==> src/rtl/uart_rx_deser.sv <==
// 8N1 UART receiver: two-flop synchroniser, bit-timing FSM and a one-byte
// holding register with an active-low valid/ready handshake.
module uart_rx_deser #(
    parameter int UART_CDIV = 2
) (
    input  logic       clk,
    input  logic       rst,
    input  logic       uart_rx,
    output logic [7:0] data_out,
    output logic       valid_n,
    input  logic       ready_n,
    output logic       framing_err,
    output logic       overrun,
    output logic       busy
);

    localparam int HALF = UART_CDIV / 2;
    localparam int DW   = (UART_CDIV > 2) ? $clog2(UART_CDIV) : 1;

    localparam logic [DW-1:0] DIV_FULL = DW'(UART_CDIV - 1);
    localparam logic [DW-1:0] DIV_HALF = DW'(HALF - 1);
    localparam logic [DW-1:0] DIV_ONE  = DW'(1);

    typedef enum logic [2:0] {
        S_IDLE,
        S_START,
        S_DATA,
        S_STOP,
        S_WAITHI
    } state_t;

    state_t         r_state;
    logic           r_sync1;
    logic           r_rxs;
    logic [DW-1:0]  r_div;
    logic [2:0]     r_bit;
    logic [7:0]     r_shift;
    logic [7:0]     r_data;
    logic           r_valid_n;
    logic           r_fe;
    logic           r_ov;

    logic           w_xfer;
    logic           w_tick;

    assign w_xfer = !r_valid_n && !ready_n;
    assign w_tick = (r_div == '0);

    always_ff @(posedge clk) begin
        if (rst) begin
            r_state   <= S_IDLE;
            r_sync1   <= 1'b1;
            r_rxs     <= 1'b1;
            r_div     <= '0;
            r_bit     <= 3'd0;
            r_shift   <= 8'h00;
            r_data    <= 8'h00;
            r_valid_n <= 1'b1;
            r_fe      <= 1'b0;
            r_ov      <= 1'b0;
        end else begin
            r_sync1 <= uart_rx;
            r_rxs   <= r_sync1;
            r_fe    <= 1'b0;
            r_ov    <= 1'b0;
            if (w_xfer) begin
                r_valid_n <= 1'b1;
            end
            case (r_state)
                S_IDLE: begin
                    if (!r_rxs) begin
                        r_state <= S_START;
                        r_div   <= DIV_HALF;
                    end
                end
                S_START: begin
                    if (!w_tick) begin
                        r_div <= r_div - DIV_ONE;
                    end else if (!r_rxs) begin
                        r_state <= S_DATA;
                        r_div   <= DIV_FULL;
                        r_bit   <= 3'd0;
                    end else begin
                        r_state <= S_IDLE;
                    end
                end
                S_DATA: begin
                    if (!w_tick) begin
                        r_div <= r_div - DIV_ONE;
                    end else begin
                        r_shift <= {r_rxs, r_shift[7:1]};
                        r_div   <= DIV_FULL;
                        if (r_bit == 3'd7) begin
                            r_state <= S_STOP;
                        end else begin
                            r_bit <= r_bit + 3'd1;
                        end
                    end
                end
                S_STOP: begin
                    if (!w_tick) begin
                        r_div <= r_div - DIV_ONE;
                    end else if (r_rxs) begin
                        // Straight to IDLE so a start bit right after the stop is seen.
                        r_state <= S_IDLE;
                        if (r_valid_n || w_xfer) begin
                            r_data    <= r_shift;
                            r_valid_n <= 1'b0;
                        end else begin
                            r_ov <= 1'b1;
                        end
                    end else begin
                        r_fe    <= 1'b1;
                        r_state <= S_WAITHI;
                    end
                end
                S_WAITHI: begin
                    if (r_rxs) begin
                        r_state <= S_IDLE;
                    end
                end
                default: begin
                    r_state <= S_IDLE;
                end
            endcase
        end
    end

    assign data_out    = r_data;
    assign valid_n     = r_valid_n;
    assign framing_err = r_fe;
    assign overrun     = r_ov;
    assign busy        = (r_state != S_IDLE);

endmodule

==> config.mk <==
export PLATFORM = asap7
export DESIGN_NAME = uart_rx_deser
export DESIGN_NICKNAME = d
export VERILOG_FILES = /design/src/rtl/uart_rx_deser.sv
export SDC_FILE = /design/constraint.sdc
export NUM_CORES = 1
export LEC_CHECK = 0
export ABC_AREA = 1
export BUFFER_PORTS_ARGS = -buffer_cell BUFx2_ASAP7_75t_R
export CAP_MARGIN = 20
export CORE_MARGIN = 2.5
export CORE_UTILIZATION = 40
export CORNER = TC
export DETAILED_ROUTE_END_ITERATION = 16
export PLACE_DENSITY = 0.66
export SLEW_MARGIN = 40
export SYNTH_ARGS = -nofsm -noshare
export SYNTH_HDL_FRONTEND = slang
export SYNTH_SLANG_ARGS = --single-unit
export TNS_END_PERCENT = 20
==> constraint.sdc <==
# times in ps, capacitances in fF
create_clock -name clk -period 640 [get_ports clk]
set_input_delay 32 -clock clk [delete_from_list [all_inputs] [get_ports clk]]
set_output_delay 32 -clock clk [all_outputs]
set_load 1 [all_outputs]
**Word level (Yosys, flattened, before mapping)**

Index checks and enable logic that the tools add are counted.

- Muxes and demuxes: 26
- Add/sub/neg operators: 2
- $lt $le $gt $ge: 0
- $mul: 0
- Bitwise logic cells: 3
- Equality and inequality tests: 13
- Shifts and indexed selects: 0
- Reductions and logical operators: 15
- Div/mod/pow operators: 0

Operators with widths:

| cell | count |
|---|---|
| 3-bit two-way mux | 11 |
| 2-bit != test, second input constant | 8 |
| 3-bit case mux with 5 select lines | 1 |
| 1-bit two-way mux | 11 |
| 3-bit by 2-bit equality test with 1-bit output, second input constant | 2 |
| 3-bit equality test, second input constant | 2 |
| 3-bit case mux with 2 select lines | 1 |
| 6-bit AND reduction | 1 |
| 5-bit AND reduction | 1 |
| 1-bit case mux with 4 select lines | 1 |
| 2-bit AND reduction | 2 |
| 4-bit AND reduction | 1 |
| 4-bit nonzero test | 1 |
| 4-bit OR reduction | 1 |
| 3-bit by 1-bit adder with 3-bit output, second input constant | 1 |
| 3-bit by 1-bit equality test with 1-bit output, second input constant | 1 |
| 3-bit logical NOT | 1 |
| 1-bit inverter | 3 |
| 3-bit nonzero test | 1 |
| 3-bit OR reduction | 1 |
| 1-bit logical NOT | 2 |
| 2-bit two-way mux | 1 |
| 2-bit nonzero test | 1 |
| 1-bit logical AND | 1 |
| 2 further kinds | 2 |

- Bits in writable memories: 0
- Bits of input ports: 4
- Word-level logic and storage cells: 69
- Memories: 0
- Register bits: 28
- Bits in latches: 0
- Output and inout bits: 12
- Bits in read-only memories: 0

**Logic depth before layout (Yosys ltp)**

Gate-level depths: netlist of the first run.

- Word-level depth: 7
- Depth in mapped cells: 8
- Mapped depth without buffers: 7

**Least setup slack after synthesis of the first run**

No wires, ideal clock.

- Path kind: reg2reg
- From: reg r_state[0]
- To: reg r_data[5] (netlist: data_out[5])
- Stages on the path, launching flop included: 7
- Arrival: 217.0 ps
- Path slack: 402.6 ps
- Library setup time: 20.4 ps
- Path buffers: 1
- Data required time: 619.6 ps
- Period minus slack after synthesis: 237.4 ps
- Path through: DFFHQNx1 INVx2 NAND2x1 OR4x2 BUFx6f AND2x4 NOR2x2

- Cells in the longest elaborated chain, start to end: 2

RTL lines:

| item | RTL line | source |
|---|---|---|
| start, declared | 32 | `state_t r_state;` |
| start signal, assigned | 51 | `r_state <= S_IDLE;` |
| start signal, assigned | 72 | `r_state <= S_START;` |
| start signal, assigned | 80 | `r_state <= S_DATA;` |
| 3-bit by 2-bit equality test with 1-bit output | 69 | `case (r_state)` |
| 4-bit AND reduction (no source line) | -- |  |
| end signal, assigned | 107 | `r_data <= r_shift;` |
| end, declared | 38 | `logic [7:0] r_data;` |

No other way between the ends.
A chain may end at the register's enable or synchronous reset.

**Final worst setup path of the first run**

- From: reg r_state[2]
- To: out busy

- Cells in the longest elaborated chain, start to end: 1

RTL lines:

| item | RTL line | source |
|---|---|---|
| 3-bit nonzero test | 133 | `assign busy = (r_state != S_IDLE);` |
| end, declared | 14 | `output logic busy` |

No other way between the ends.

==> key figures, run 1 <==
Die
  • Starting Density: around 43%
  • Core area: slightly above 50 um2
  • Die Y-Extent: between 10 and 15 um
  • Row count: 26
  • IO Pins: 16
  • DIE AREA: between 150 and 200 um2
  • DIE WIDTH: about 12 um

Synthesis
  • Synth top area cells: DFFHQNx1 37%, NOR2x1 8.8%, OAI21x1 8.5%
  • YS warnings: 1
  • Post-synthesis simple-gate area fraction: 30.7%
  • Largest family of logic cells by synthesized area: simple AND/OR/NAND/NOR gates
  • Syn_nets: about 170
  • Cell count after synthesis: around 170
  • XOR/XNOR share of the synthesized area: less than 1%
  • Post-synth top area share: 37.3%
  • Adder-cell area share of the yosys netlist: 0%
  • Synthesized area: approximately 22 um2
  • Post-synth cell types: 25
  • Compound-cell area share of the yosys netlist: approximately a fifth
  • Sequential element share of the synthesized area: between 30% and 40%
  • Post-synthesis register bit count: 28
  • Synth area leader: DFFHQNx1
  • Syn avg cell area: between 0.1 and 0.15 um2

STA
  • Fmax: ~3.6 GHz
  • Final setup viols: 0
  • Worst-margin pin slew: around 170 ps
  • Pins Over Slew Limit: 0
  • Final period util: between 40% and 50%
  • RSZ-0062 raised after global routing: false
  • Minimum clock period: approximately 270 ps
  • Sum Neg Setup Slack: 0 ps
  • Hold Violations, Final: 0
  • Layout Skew: ~5.9 ps
  • Relative max-transition margin: about half

Pwr
  • Total chip power: ~0.12 mW
  • Switching share of power: roughly two fifths
  • Pwr per Cell Area: about 5100 nW/um2
  • Seq pwr share: roughly half
  • Power share of the clock group: between 10% and 20%
  • NetSw: 0.0468 mW
  • Int Power: between 0.07 and 0.08 mW
  • Combinational group share of total power: between 30% and 40%
  • Leak: 20.6 nW
  • Worst-case vdd ir drop: 1.52 mV

Global routing
  • Largest net degree at the start of global routing: 18
  • Tot GR Track Use: 2.87%
  • Global-route wire length before repair: just under 600 um
  • GRT overflow: 0
  • Number of global-route vias before repair: 1312

Detailed routing
  • WL/cell: 1.48 um
  • Via Count: 1281
  • DR vias/cell: ~5.5
  • Drt drc: 0
  • 1st-iter DRT viols: 28
  • Drt first pass iters: 2
  • DRT Wirelength: around 340 um
  • Antenna-violating nets left: 0

Cells and area
  • Most common cell after layout, fill and taps aside: DFFHQNx1
  • # diodes: 0
  • Layout cell share with drive strength beyond 1: approximately a quarter
  • FF/Latch Area: 8.16 um2
  • Layout area overhead: 9.85%
  • Final core utilization: between 40% and 50%
  • Layout Nets: 186
  • Finished Layout Cells: 233
  • Area of the multi-input gates: about 11 um2
  • Layout filler cell count: 253
  • Most frequent cells in the layout: 28 x DFFHQNx1, 26 x INVx1, 22 x NOR2x1

Clocking
  • Post_cts resized: 0
  • Cts bufs inserted: 3
  • CTS tree: done
  • Clk slew on worst S/H paths: about 47 ps
  • Max Root-Sink Buffers: 2
  • CTS sink cnt: 28
  • Depth of the CTS H-tree: 1
  • Clock root buffer: BUFx2
  • Later-pin clock latency in the skew report: between 50 and 60 ps

Setup path
  • Critical path class: reg -> out
  • Critical path data required time: about 610 ps
  • Critical path endpoint category: output port
  • Crit-path max FO: 6
  • Crit path largest cell delay: slightly below 90 ps
  • Buf+Inv Stages, Crit Path: 2
  • Slowest-stage cell, CP: DFFHQNx1
  • Startpoint Class: flop
  • CP arrival: about 240 ps
  • Kind of cell adding the most delay to the critical path: flip-flops
  • CP Cell Sequence: NAND2x2 -> NOR2x1 -> INVx2 -> BUFx2

Placement
  • Post-DP HPWL: about 270 um
  • GPL Wtd Cong: around 0.55
  • Port Buf Inserts: 15
  • Cells after DPL: roughly 230

Outcome
  • Status: finished, final reports clean

Flow run
  • Max_cap viols: 0

Worst hold path
  • Worst Hold Class: in -> reg
-- worst reg2reg max path, stage delays in order, from the launching register on --
cell	delay [ps]
DFFHQNx1	102
NAND2x1	26
OR4x2	78
AND2x2	37
NOR2x1	12
-- power by group through the flow --
| stage | registers (mW) | clock network, mW | logic, mW |
|---|---|---|---|
| 2_1_floorplan | 0.0616 | 0 | 0.0379 |
| 3_3_place_gp | 0.0642 | 0 | 0.0374 |
| 6_report | 0.0618 | 0.0230 | 0.0381 |
| 5_1_grt | 0.0621 | 0.0251 | 0.0401 |
| 4_1_cts | 0.0618 | 0.0236 | 0.0382 |
| 3_5_place_dp | 0.0642 | 0 | 0.0379 |
-- metal layers --
layer	routed length, um	track usage, %	vias up
M1	-	-	545
M2	128	5.42	670
M3	174	6.10	53
M4	28	1.47	13
M5	13	0.936	0
M6	0	0	0
M7	0	0	-
-- flip-flops by register name (all words and copies together) (netlist names), 3 cells and up --
name and count:
data_out 8, r_bit 3, r_shift 8, r_state 3
-- cell usage after synthesis --
cell type / n
OR2x2: 1
BUFx6f: 3
DFFHQNx1: 28
INVx2: 6
BUFx2: 2
NOR3x1: 2
OR4x2: 1
OAI21x1: 16
AO21x1: 1
XNOR2x2: 1
OA21x2: 2
INVx1: 26
NAND2x1: 12
BUFx3: 1
BUFx12f: 1
AOI21x1: 9
NAND2x2: 3
AND2x4: 2
NOR2x1: 22
AND3x1: 1
OR3x1: 3
AOI211x1: 7
NOR2x2: 4
NAND3x1: 6
AND2x2: 7
-- path summary, 6_finish.rpt --
kind / from / endpoint / slack [ps] / cells after the start
hold / removal: uart_rx / r_sync1$_SDFF_PP1_ / 10 / 3
setup reg to reg: r_div$_SDFFE_PP0P_ / data_out[4]$_SDFFE_PP0P_ / 371 / 4
hold reg to reg: r_sync1$_SDFF_PP1_ / r_rxs$_SDFF_PP1_ / 46 / 1
setup / recovery: r_state[2]$_SDFFE_PP0P_ / busy / 366 / 4
-- area by class of cell --
| type | instances | share of cell area, % |
|---|---|---|
| Timing Repair Buffer | 17 | 5.15 |
| Inverter | 32 | 6.18 |
| Multi-Input combinational cell | 100 | 47.1 |
| Sequential cell | 28 | 33.9 |
| Tap cell | 52 | 6.30 |
| Clock buffer | 4 | 1.39 |
-- timing repair --
item,4_1_cts,5_1_grt
hold buffers,1,1
setup buffers,0,0
endpoints found under the hold margin,1,1
-- logic make-up (layout without fill, tap and decap cells) --
logic type | count (synthesis) | in the layout
buffers and inverters | 39 | 53
and+or+nand+nor | 64 | 64
xor gates and xnor gates | 1 | 1
AOI/OAI and AO/OA | 35 | 35
DFF | 28 | 28
-- per-stage QoR --
stage,worst slack [ps],instance area (um2),hold slack [ps]
floorplan,403,21.9,42.1
global placement,384,23.6,46.0
detailed placement,380,23.6,47.3
CTS,365,24.0,2.48
global route,355,24.1,7.02
finish,366,24.1,9.67
Note: power is estimated with default switching activity, not from simulation.
==> inputs of run 2 (changes only) <==
PLACE_DENSITY = 0.69   (was 0.66)
clock period = 250 ps   (was 640 ps; I/O delays follow)
==> key figures, run 2 (synthesis gave the netlist of run 1 again) <==
Outcome
  • Status: finished, final reports clean

Pwr
  • Leak: 22.4 nW (+8.9%)
  • Power share of the clock group: 17.1% (-1.6 points)
  • Seq pwr share: 47.2% (-3.1 points)
  • Pwr per Cell Area: 12900 nW/um2 (+150%)
  • Switching share of power: 38.5% (+0.40 points)
  • Total chip power: 0.324 mW (+160%)
  • Int Power: 0.199 mW (+160%)
  • NetSw: 0.125 mW (+170%)
  • Worst-case vdd ir drop: 2.96 mV (+95%)
  • Combinational group share of total power: 35.7% (+4.7 points)

Setup path
  • Startpoint Class: flop
  • Buf+Inv Stages, Crit Path: 1 (-1)
  • CP arrival: 283 ps (+41 ps)
  • Crit. Startpoint: r_state[0]$_SDFFE_PP0P_
  • Crit-path max FO: 16 (+10)
  • Reg2reg start: r_state[0]$_SDFFE_PP0P_
  • Critical path endpoint category: flop
  • Crit path largest cell delay: 77 ps (-10 ps)
  • Critical path class: reg -> reg
  • Critical path data required time: 289 ps (-319 ps)
  • CP Cell Sequence: INVx2 -> NAND2x1 -> OR4x2 -> AND2x2 -> NOR2x1
  • Kind of cell adding the most delay to the critical path: simple AND/OR/NAND/NOR gates
  • Slowest-stage cell, CP: DFFHQNx1

STA
  • Final period util: a little over nine tenths
  • Fmax: between 4 and 5 GHz
  • Sum Neg Setup Slack: 0 ps (unchanged)
  • Hold Violations, Final: 0 (unchanged)
  • Worst-margin pin slew: 158 ps (-7.80 ps)
  • Minimum clock period: around 240 ps
  • RSZ-0062 raised after global routing: true
  • Final setup viols: 0 (unchanged)
  • Layout Skew: 6.81 ps (+0.923 ps)
  • Minimum hold slack: 6.39 ps (-3.28 ps)
  • Relative max-transition margin: 50.6% (+2.4 points)
  • Pins Over Slew Limit: 0 (unchanged)

Die
  • Starting Density: 42.5% (unchanged)
  • Row count: 26 (unchanged)
  • Die Y-Extent: 12.4 um (unchanged)
  • DIE AREA: 154 um2 (unchanged)
  • Core area: 51.6 um2 (unchanged)
  • IO Pins: 16 (unchanged)
  • DIE WIDTH: 12.4 um (unchanged)

Cells and area
  • Layout Nets: 199 (+7.0%)
  • Most common cell after layout, fill and taps aside: DFFHQNx1
  • Final instance area: 25.1 um2 (+4.4%)
  • Layout area overhead: 14.7%
  • # diodes: 0 (unchanged)
  • Finished Layout Cells: 246 (+5.6%)
  • Layout cell share with drive strength beyond 1: 32.0% (+5.4 points)
  • Most frequent cells in the layout: 27 x DFFHQNx1, 26 x INVx1, 23 x BUFx2

Clocking
  • Clock root buffer: BUFx2
  • Depth of the CTS H-tree: 1 (unchanged)
  • Later-pin clock latency in the skew report: 54 ps (about the same)
  • CTS sink cnt: 28 (unchanged)
  • CTS tree: done
  • Max Root-Sink Buffers: 2 (unchanged)
  • Clk slew on worst S/H paths: 52 ps (+4 ps)
  • Cts bufs inserted: 3 (unchanged)

Placement
  • Port Buf Inserts: 15 (unchanged)
  • Post-DP HPWL: 280 um (+2.3%)
  • GPL Wtd Cong: 0.555 (+1.4%)
  • Cells after DPL: 235 (+3.5%)
  • Area of placed instances: 24.3 um2 (+3.0%)

Detailed routing
  • DR vias/cell: 5.38 (-2.1%)
  • 1st-iter DRT viols: 27 (-3.6%)
  • DRT Wirelength: 349 um (+1.5%)
  • Drt drc: 0 (unchanged)
  • Drt first pass iters: 2 (unchanged)
  • Antenna-violating nets left: 0 (unchanged)
  • WL/cell: 1.42 um (-3.9%)
  • Via Count: 1324 (+3.4%)

Global routing
  • Tot GR Track Use: 3.03% (+0.16 points)
  • Global-route wire length before repair: 609 um (+5.0%)
  • Number of global-route vias before repair: 1379 (+5.1%)
  • Largest net degree at the start of global routing: 18 (unchanged)
  • GRT overflow: 0 (unchanged)

Worst hold path
  • Worst Hold Class: in -> reg
  • HP Start: uart_rx

Flow run
  • Max_cap viols: 0 (unchanged)
-- run 2: cell count changes in the layout (fill, tap and decap cells not counted), sizes merged --
cell / change
BUF: +12
INV: +1
-- run 2: stage by stage --
step	setup WS, ps	utilization, %
6_report	5.66	48.8
5_1_grt	-1.29	48.8
4_1_cts	1.13	48.4
3_5_place_dp	13.1	47.1
3_3_place_gp	18.3	47.1
2_1_floorplan	12.6	-
-- run 2: final timing paths --
check | endpoint | slack, ps | cells after the start
min reg2reg | r_rxs$_SDFF_PP1_ | 45 | 1
max | data_out[4]$_SDFFE_PP0P_ | 6 | 5
max reg2reg | data_out[4]$_SDFFE_PP0P_ | 6 | 5
min | r_sync1$_SDFF_PP1_ | 6 | 4
-- run 2: layer usage --
layer / wire length [um] / global-route usage, %
M2: 132 / 5.90
M3: 180 / 6.29
M4: 26 / 1.57
M5: 9 / 0.936
M6: 0 / 0
M7: 0 / 0
-- run 2: area by class of cell --
class | count | area (um2)
clock inverter | 1 | 0.0729
timing repair buffer | 30 | 2.33
fill | 262 | 26.4
multi-input combinational | 100 | 11.3
inverter | 32 | 1.49
tap | 52 | 1.52
sequential | 28 | 8.18
clock buffer | 3 | 0.219
-- run 2: repair_timing --
item,4_1_cts,5_1_grt
resized for setup,0,1
endpoints found under the hold margin,11,0
setup buffers,0,2
setup endpoints to repair,0,4
hold buffers,5,0
-- run 2: worst reg2reg max path, delay by kind of cell, from the launching register on --
family                 cells  stage delay (ps)
DFF                        1               77
buffers and inverters      1               17
and+or+nand+nor            4              137
-- run 2: power by group through the flow --
stage	sequential, mW	combinational [mW]	clock (mW)
after global routing	0.153	0.122	0.0595
after floorplan	0.158	0.0970	0
after global placement	0.159	0.112	0
after detailed placement	0.159	0.113	0
final	0.153	0.115	0.0555
after CTS	0.153	0.115	0.0564
==> inputs of run 3 (changes only) <==
SETUP_SLACK_MARGIN = 10.0   (was unset)
==> key figures, run 3 (synthesis gave the netlist of run 1 again) <==
Outcome
  • Status: finished, final reports clean

Global routing
  • M3 Usage GRT: 6.35% (+0.060 points)
  • Number of global-route vias before repair: 1393 (+1.0%)
  • Routing usage on M2: 5.93% (+0.023 points)
  • Global-route wire length before repair: 615 um (+0.99%)
  • GRT overflow: 0 (unchanged)
  • Global routing usage on M4: 1.57% (unchanged)
  • Largest net degree at the start of global routing: 18 (unchanged)
  • Tot GR Track Use: 3.05% (+0.018 points)
  • GRT Max-Usage Layer: M3

Clocking
  • Depth of the CTS H-tree: 1 (unchanged)
  • Clock root buffer: BUFx2
  • Max Root-Sink Buffers: 2 (unchanged)
  • Clk slew on worst S/H paths: 52 ps (about the same)
  • CTS tree: done
  • Later-pin clock latency in the skew report: 54 ps (about the same)
  • Cts bufs inserted: 3 (unchanged)
  • CTS sink cnt: 28 (unchanged)

STA
  • Fmax: 4.20 GHz (+2.5%)
  • Hold Violations, Final: 0 (unchanged)
  • Worst-margin pin slew: 157 ps (-1.25 ps)
  • Sum Neg Setup Slack: 0 ps (unchanged)
  • RSZ-0062 raised after global routing: true
  • Final period util: 95.3% (-2.4 points)
  • Final setup viols: 0 (unchanged)
  • Layout Skew: 6.78 ps (-0.0354 ps)
  • Pins Over Slew Limit: 0 (unchanged)
  • Minimum clock period: 238 ps (-6.04 ps)
  • Relative max-transition margin: 51.0% (+0.39 points)

Die
  • Die Y-Extent: 12.4 um (unchanged)
  • Starting Density: 42.5% (unchanged)
  • IO Pins: 16 (unchanged)
  • Row count: 26 (unchanged)
  • Core area: 51.6 um2 (unchanged)
  • DIE WIDTH: 12.4 um (unchanged)
  • DIE AREA: 154 um2 (unchanged)

Setup path
  • Critical path class: reg -> reg
  • Buf+Inv Stages, Crit Path: 2 (+1)
  • CP Cell Sequence: INVx2 -> NAND2x1 -> OR4x2 -> BUFx6f -> OAI21x1 -> NOR2x2
  • Critical path data required time: 305 ps (+16 ps)
  • Kind of cell adding the most delay to the critical path: simple AND/OR/NAND/NOR gates
  • Crit. Startpoint: r_state[0]$_SDFFE_PP0P_
  • Reg2reg start: r_state[0]$_SDFFE_PP0P_
  • Crit-path max FO: 14 (-2)
  • Slowest-stage cell, CP: DFFHQNx1
  • Startpoint Class: flop
  • CP arrival: 293 ps (+10 ps)
  • Critical path endpoint category: flop
  • Crit path largest cell delay: 77 ps (about the same)

Pwr
  • Pwr per Cell Area: 12400 nW/um2 (-3.5%)
  • Leak: 24.9 nW (+11%)
  • Worst-case vdd ir drop: 2.96 mV (about the same)

Worst hold path
  • HP Start: uart_rx
  • Worst Hold Class: in -> reg

Flow run
  • Max_cap viols: 0 (unchanged)

Cells and area
  • Most frequent cells in the layout: 27 x DFFHQNx1, 26 x INVx1, 23 x BUFx2
  • Layout cell share with drive strength beyond 1: 35.3% (+3.3 points)
  • Layout area overhead: 19.2%
  • Layout filler cell count: 261 (-0.38%)
  • Most common cell after layout, fill and taps aside: DFFHQNx1
  • Final core utilization: 50.7% (+1.9 points)
  • Layout Nets: 209 (+5.0%)
  • # diodes: 0 (unchanged)

Detailed routing
  • Drt first pass iters: 2 (unchanged)
  • DRT Wirelength: 351 um (+0.57%)
  • Antenna-violating nets left: 0 (unchanged)
  • 1st-iter DRT viols: 17 (-37%)
  • Via Count: 1360 (+2.7%)
  • WL/cell: 1.37 um (-3.4%)
  • Drt drc: 0 (unchanged)
  • DR vias/cell: 5.31 (-1.3%)

Placement
  • Port Buf Inserts: 15 (unchanged)
  • GPL Wtd Cong: 0.555 (unchanged)
  • Post-DP HPWL: 280 um (unchanged)
==> run 3: cell type report <==
| type | instances | area, um2 | share of cell area (%) |
|---|---|---|---|
| Inverter | 32 | 1.49 | 5.69 |
| Timing Repair Buffer | 40 | 3.32 | 12.7 |
| Clock inverter | 1 | 0.0729 | 0.279 |
| Clock buffer | 3 | 0.219 | 0.837 |
| Tap cell | 52 | 1.52 | 5.80 |
| Sequential cell | 28 | 8.18 | 31.3 |
| Multi-Input combinational cell | 100 | 11.3 | 43.4 |
==> run 3: stage by stage <==
stage | total power [mW] | worst slack (ps) | cells | cell area [um2] | hold slack, ps
global route | 0.336 | 3.33 | 256 | 26.1 | 3.30
global placement | 0.271 | 18.3 | 235 | 24.3 | 38.8
floorplan | 0.255 | 12.6 | 167 | 21.9 | 22.6
detailed placement | 0.272 | 13.1 | 235 | 24.3 | 39.8
finish | 0.325 | 11.7 | 256 | 26.1 | 6.30
CTS | 0.324 | 6.84 | 245 | 25.0 | 5.10
==> run 3: repair_timing <==
action / CTS / global route
setup buffers: 1 / 11
gates cloned: 0 / 0
pin swaps: 0 / 2
hold buffers: 5 / 0
resized for setup: 1 / 0
endpoints found under the hold margin: 11 / 0
endpoints found under the setup margin: 7 / 15
==> run 3: final timing paths <==
kind / to / slack (ps) / cells after the start
hold reg to reg: r_rxs$_SDFF_PP1_ / 45 / 1
setup / recovery: data_out[6]$_SDFFE_PP0P_ / 12 / 6
setup reg to reg: data_out[6]$_SDFFE_PP0P_ / 12 / 6
hold / removal: r_sync1$_SDFF_PP1_ / 6 / 4
==> run 3: layer usage <==
metal  part of all wire [%]  vias up  routed length (um)
M3                       52       32                 183
M7                        0        -                   0
M4                      7.4       11                  26
M6                        0        0                   0
M5                      2.6        0                   9
M1                        -      591                   -
M2                       38      726                 132
==> run 3: tightest hold or removal path, cell delays in order <==
cell   delay (ps)
BUFx2          15
BUFx2          17
BUFx2          17
OR2x2          21
==> run 3: report_power, final <==
part / internal, mW / switching [mW]
combinational: 0.0421 / 0.0744
clock: 0.0143 / 0.0414
sequential: 0.144 / 0.00871
